File: src/rtl/sum_display_pkg.sv
// sum_display_pkg: shared state encoding and BCD digit-correction constants
package sum_display_pkg;
  localparam logic [1:0] IDLE = 2'd0;
  localparam logic [1:0] SHIFT = 2'd1;
  localparam logic [1:0] DONE = 2'd2;
  localparam int BCD_W = 4;
  localparam logic [BCD_W-1:0] DIGIT_ADJ_THRESH = 4'd5;
  localparam logic [BCD_W-1:0] DIGIT_ADJ = 4'd3;
endpackage

File: src/rtl/sum_bcd_converter_if.sv
// sum_bcd_converter_if: operand input and BCD/hex result handshake bundle
interface sum_bcd_converter_if #(parameter int IN_W = 9, parameter int DIGITS = 3);
  logic in_valid;
  logic in_ready;
  logic [IN_W-1:0] in_data;
  logic out_valid;
  logic out_ready;
  logic [4*DIGITS-1:0] bcd_out;
  logic [IN_W-1:0] hex_out;
  modport master (output in_valid, in_data, out_ready, input in_ready, out_valid, bcd_out, hex_out);
  modport slave (input in_valid, in_data, out_ready, output in_ready, out_valid, bcd_out, hex_out);
endinterface

File: src/rtl/bcd_add3_cell.sv
// bcd_add3_cell: double-dabble digit correction, adds 3 to any digit of 5 or more
module bcd_add3_cell
  import sum_display_pkg::*;
(
  input  logic [BCD_W-1:0] d,
  output logic [BCD_W-1:0] q
);
  assign q = d >= DIGIT_ADJ_THRESH ? d + DIGIT_ADJ : d;
endmodule

File: src/rtl/sum_bcd_converter.sv
// sum_bcd_converter: iterative shift-add-3 binary to packed BCD converter with handshakes
module sum_bcd_converter
  import sum_display_pkg::*;
#(
  parameter int IN_W = 9,
  parameter int DIGITS = 3
) (
  input logic clk,
  input logic rst_n,
  sum_bcd_converter_if.slave bus
);
  localparam int CW = $clog2(IN_W + 1);
  localparam int BW = BCD_W * DIGITS;
  if (10 ** DIGITS <= 2 ** IN_W - 1) begin : g_chk
    $error("DIGITS too small for IN_W");
  end
  logic [1:0] state;
  logic [IN_W-1:0] opnd;
  logic [IN_W-1:0] hex_q;
  logic [BW-1:0] acc;
  logic [BW-1:0] adj;
  logic [BW-1:0] bcd_q;
  logic [CW-1:0] cnt;
  logic [BW+IN_W-1:0] shifted;
  for (genvar i = 0; i < DIGITS; i++) begin : g_cell
    bcd_add3_cell u_cell (.d(acc[i*BCD_W +: BCD_W]), .q(adj[i*BCD_W +: BCD_W]));
  end
  assign shifted = {adj, opnd} << 1;
  assign bus.in_ready = state == IDLE;
  assign bus.out_valid = state == DONE;
  assign bus.bcd_out = bcd_q;
  assign bus.hex_out = hex_q;
  always_ff @(posedge clk or negedge rst_n)
    if (!rst_n) begin
      state <= IDLE;
      opnd <= '0;
      hex_q <= '0;
      acc <= '0;
      bcd_q <= '0;
      cnt <= '0;
    end else
      case (state)
        IDLE: if (bus.in_valid) begin
          state <= SHIFT;
          opnd <= bus.in_data;
          hex_q <= bus.in_data;
          acc <= '0;
          cnt <= CW'(IN_W);
        end
        SHIFT: begin
          {acc, opnd} <= shifted;
          cnt <= cnt - 1'b1;
          if (cnt == CW'(1)) begin
            state <= DONE;
            bcd_q <= shifted[BW+IN_W-1 -: BW];
          end
        end
        DONE: if (bus.out_ready) state <= IDLE;
        default: state <= IDLE;
      endcase
endmodule

File: src/flat_wrapper.sv
// flat-port wrapper written by rule: the top's interface ports become plain ports
module sum_bcd_converter_flat import sum_display_pkg::*;
#(
  parameter int IN_W = 9,
  parameter int DIGITS = 3
)
  (clk, rst_n, bus_in_valid, bus_in_data, bus_out_ready, bus_in_ready, bus_out_valid, bus_bcd_out, bus_hex_out);
  sum_bcd_converter_if #(.IN_W(IN_W), .DIGITS(DIGITS)) bus_i ();
  input logic clk;
  input logic rst_n;
  input wire logic [$bits(bus_i.in_valid)-1:0] bus_in_valid;
  input wire logic [$bits(bus_i.in_data)-1:0] bus_in_data;
  input wire logic [$bits(bus_i.out_ready)-1:0] bus_out_ready;
  output wire logic [$bits(bus_i.in_ready)-1:0] bus_in_ready;
  output wire logic [$bits(bus_i.out_valid)-1:0] bus_out_valid;
  output wire logic [$bits(bus_i.bcd_out)-1:0] bus_bcd_out;
  output wire logic [$bits(bus_i.hex_out)-1:0] bus_hex_out;
  assign bus_i.in_valid = bus_in_valid;
  assign bus_i.in_data = bus_in_data;
  assign bus_i.out_ready = bus_out_ready;
  assign bus_in_ready = bus_i.in_ready;
  assign bus_out_valid = bus_i.out_valid;
  assign bus_bcd_out = bus_i.bcd_out;
  assign bus_hex_out = bus_i.hex_out;
  sum_bcd_converter #(.IN_W(IN_W), .DIGITS(DIGITS)) u_core (.clk(clk), .rst_n(rst_n), .bus(bus_i));
endmodule
File: config.mk
export PLATFORM = ihp-sg13g2
export DESIGN_NAME = sum_bcd_converter_flat
export DESIGN_NICKNAME = d
export VERILOG_FILES = /design/src/rtl/sum_display_pkg.sv /design/src/rtl/sum_bcd_converter_if.sv /design/src/rtl/bcd_add3_cell.sv /design/src/rtl/sum_bcd_converter.sv /design/src/flat_wrapper.sv
export SDC_FILE = /design/constraint.sdc
export NUM_CORES = 1
export LEC_CHECK = 0
export BUFFER_PORTS_ARGS = -buffer_cell sg13g2_buf_2
export CAP_MARGIN = 30
export CORE_MARGIN = 20
export CORE_UTILIZATION = 50
export CTS_CLUSTER_DIAMETER = 30
export DETAILED_ROUTE_END_ITERATION = 12
export PLACE_DENSITY = 0.87
export SKIP_CTS_REPAIR_TIMING = 1
export SLEW_MARGIN = 0
export SYNTH_ARGS = -nofsm -noshare
export SYNTH_HDL_FRONTEND = slang
export SYNTH_SLANG_ARGS = --single-unit
File: constraint.sdc
create_clock -name clk -period 1 [get_ports clk]
set_input_delay 0.1 -clock clk [delete_from_list [all_inputs] [get_ports clk]]
set_output_delay 0.1 -clock clk [all_outputs]
set_load 0.05 [all_outputs]
==> flow_summary_export.csv <==
group,metric,value,unit
place,portBuffers,35,
sta,holdWs,0.06708,ns
synth,avgSynthCellArea,18.89,um^2
sta,drv_fanout,0,
global_route,busiest_layer,"Metal2",
worst_setup_path,cp.arrival,1.09,ns
drt,vias_per_cell,6.182,
min_path,hold_path_class,"input port to register",
global_route,grt_pass1_wl,10320,um
global_route,overflow,0,
cts,cts_root_buf,"buf_4",
cts,htree_levels,3,
cts,clk_pin_slew,0.04,ns
sta,finalClockSkew,0.004554,ns
global_route,grtUsagemetal3,8.366,%
worst_setup_path,critPathLaunchType,"register",
die,row_count,22,
power,power,7.668,mW
sta,finalCriticalPeriod,0.9700,ns
power,p_per_area,1652,nW/um^2
synth,ys_warn_count,1,
die,die-width,129.1,um
global_route,grt_max_degree,9,
synth,synth_seq_area_share,59.29,%
die,start_util,53.71,%
place,dp_hpwl,5110,um
final_layout,finalNetCount,289,
die,io_pins,36,
cts,clock_latency,0.23,ns
worst_setup_path,crit_type,"register to register",
drt,vias,1694,
cts,numCtsBuffers,9,
cts,cts_tree,"done",
final_layout,drive_gt1_share,22.99,%
final_layout,final_core_util,62.87,%
global_route,track_usage,5.675,%
synth,syn_area,3966,um^2
global_route,grt_pass1_vias,1663,
worst_setup_path,path_max_fanout,6,
cts,cts_buffer_depth,2,
final_layout,n_antenna_cell,0,
die,dieHeight,129.1,um
die,die_area,16660,um^2
sta,max_freq,1.031,GHz
drt,ant_nets,0,
synth,synth.ff_latch_count,48,
sta,slew_viol_final,0,
final_layout,num-fill-cells,363,
global_route,grt_use_metal2,15.16,%
power,total_leakage_power,201.0,nW
synth,synth_nets,223,
sta,tightest_slew,0.2106,ns
drt,firstDrtPassIters,4,
drt,routedWlPerCell,24.27,um
worst_setup_path,endpoint_kind,"register",
sta,relSlewSlack,91.60,%
worst_setup_path,cp_data_required_time,1.12,ns
final_layout,multi_input_area,1475,um^2
power,ir_worst_vdd,11.50,mV
synth,yosys.cell_types.count,20,
final_layout,syn2layout_area_growth,17.06,%
synth,syn_inst,210,
drt,drt-initial-drc-count,85,
outcome,outcome,"finished, final reports clean",
place,gp_congestion,0.4910,
global_route,antenna_found_initial,0,
sta,rsz0062_at_grt,"yes",
global_route,grt.metal4_usage,0,%
drt,drc,0,
sta,finalSetupViolCount,0,
cts,cts.sinks,48,
drt,wl,6650,um
die,tap_cells,0,
sta,fin_crit_sh,97.00,%
final_layout,seqCellArea,2353,um^2
sta,hold_violations,0,
run,drv_cap,0,
die,fp.coreArea,7385,um^2
sequential cells by signal, indices dropped and copies added, names as in the netlist:
name / flops
u_core.bus.hex_out: 9
u_core.bus.bcd_out: 12
u_core.opnd: 9
u_core.state: 2
u_core.cnt: 4
u_core.acc: 12
worst max-delay path, cell delays in order, from the launching register on:
cell and delay [ns]:
dfrbpq_2 0.22, nor2b_2 0.13, nand4_1 0.16, buf_4 0.13
buf_1 0.09, mux2_1 0.13
synth_stat cells:
master     n  share of area (%)
nor2b_2    1               0.32
inv_1     12                1.6
buf_2      2               0.46
buf_1     10                1.8
nand2b_1   3               0.69
nor2_1    12                2.2
nor2b_1    2               0.46
mux2_1    26                 12
nor4_1     1               0.27
and2_1     1               0.23
a22oi_1    5                1.4
nor3_1    10                2.3
xnor2_1    2               0.73
nand3_1    4               0.91
o21ai_1   36                8.2
nand2_1   23                4.2
a21oi_1    9                2.1
a21o_1     2               0.64
nand4_1    1               0.27
dfrbpq_1  48                 59
logic make-up (layout without fill, tap and decap cells):
| group | Yosys count | count (layout) | synth area share, % |
|---|---|---|---|
| compound gates | 52 | 52 | 12.30 |
| mux | 26 | 26 | 11.89 |
| xor+xnor | 2 | 2 | 0.7320 |
| buf+inv | 24 | 88 | 3.934 |
| simple gates | 58 | 58 | 11.85 |
| flops | 48 | 48 | 59.29 |
stage by stage:
stage / instances / setup WS [ns] / cell area [um^2] / TNS, ns
after global routing: 274 / -0.01778 / 4643 / -0.05145
after global placement: 259 / 0.03288 / 4449 / 0
after detailed placement: 259 / -0.01992 / 4449 / -0.03920
after floorplan: 210 / 0.01177 / 3974 / 0
after CTS: 268 / -0.03303 / 4580 / -0.09749
final: 274 / 0.03004 / 4643 / 0
power by group:
group	switching, mW	internal, mW	total (mW)
sequential	0.415	3.75	4.17
combinational	1.63	1.16	2.79
clock	0.383	0.330	0.714
total	2.43	5.24	7.67
cell usage in the layout (no fill, tap or decap), types with 4 or more instances in the layout:
cell type,netlist,routed
a21oi_1,9,9
buf_4,0,12
dfrbpq_1,48,47
a22oi_1,5,5
mux2_1,26,26
buf_1,10,19
nand2_1,23,22
inv_1,12,12
nor2_1,12,10
o21ai_1,36,36
buf_2,2,43
nand3_1,4,4
nor3_1,10,10
final timing paths:
path	start	endpoint	slack, ns	cells after the start
max	u_core.state[0]$_DFFE_PN0P_	u_core.bus.bcd_out[7]$_DFFE_PN0P_	0.03	5
min	bus_in_data[0]	u_core.opnd[0]$_DFFE_PN0P_	0.07	3
max reg2reg	u_core.state[0]$_DFFE_PN0P_	u_core.bus.bcd_out[7]$_DFFE_PN0P_	0.03	5
min reg2reg	u_core.opnd[0]$_DFFE_PN0P_	u_core.opnd[0]$_DFFE_PN0P_	0.28	2
max in group asynchronous	rst_n	u_core.bus.bcd_out[2]$_DFFE_PN0P_	0.59	2
min in group asynchronous	rst_n	u_core.acc[10]$_DFFE_PN0P_	0.12	1
layout make-up:
cell class / count / area share, %
clock buffer: 9 / 2.814
inverter: 12 / 1.407
multi-input combinational: 138 / 31.77
sequential: 48 / 50.68
timing repair buffer: 67 / 13.33
metal layers:
metal	wire length (um)	vias to the layer above
Metal5	0	-
Metal4	180	0
Metal3	2767	43
Metal2	3702	759
Metal1	-	892
Power figures use the tool's default switching activity.
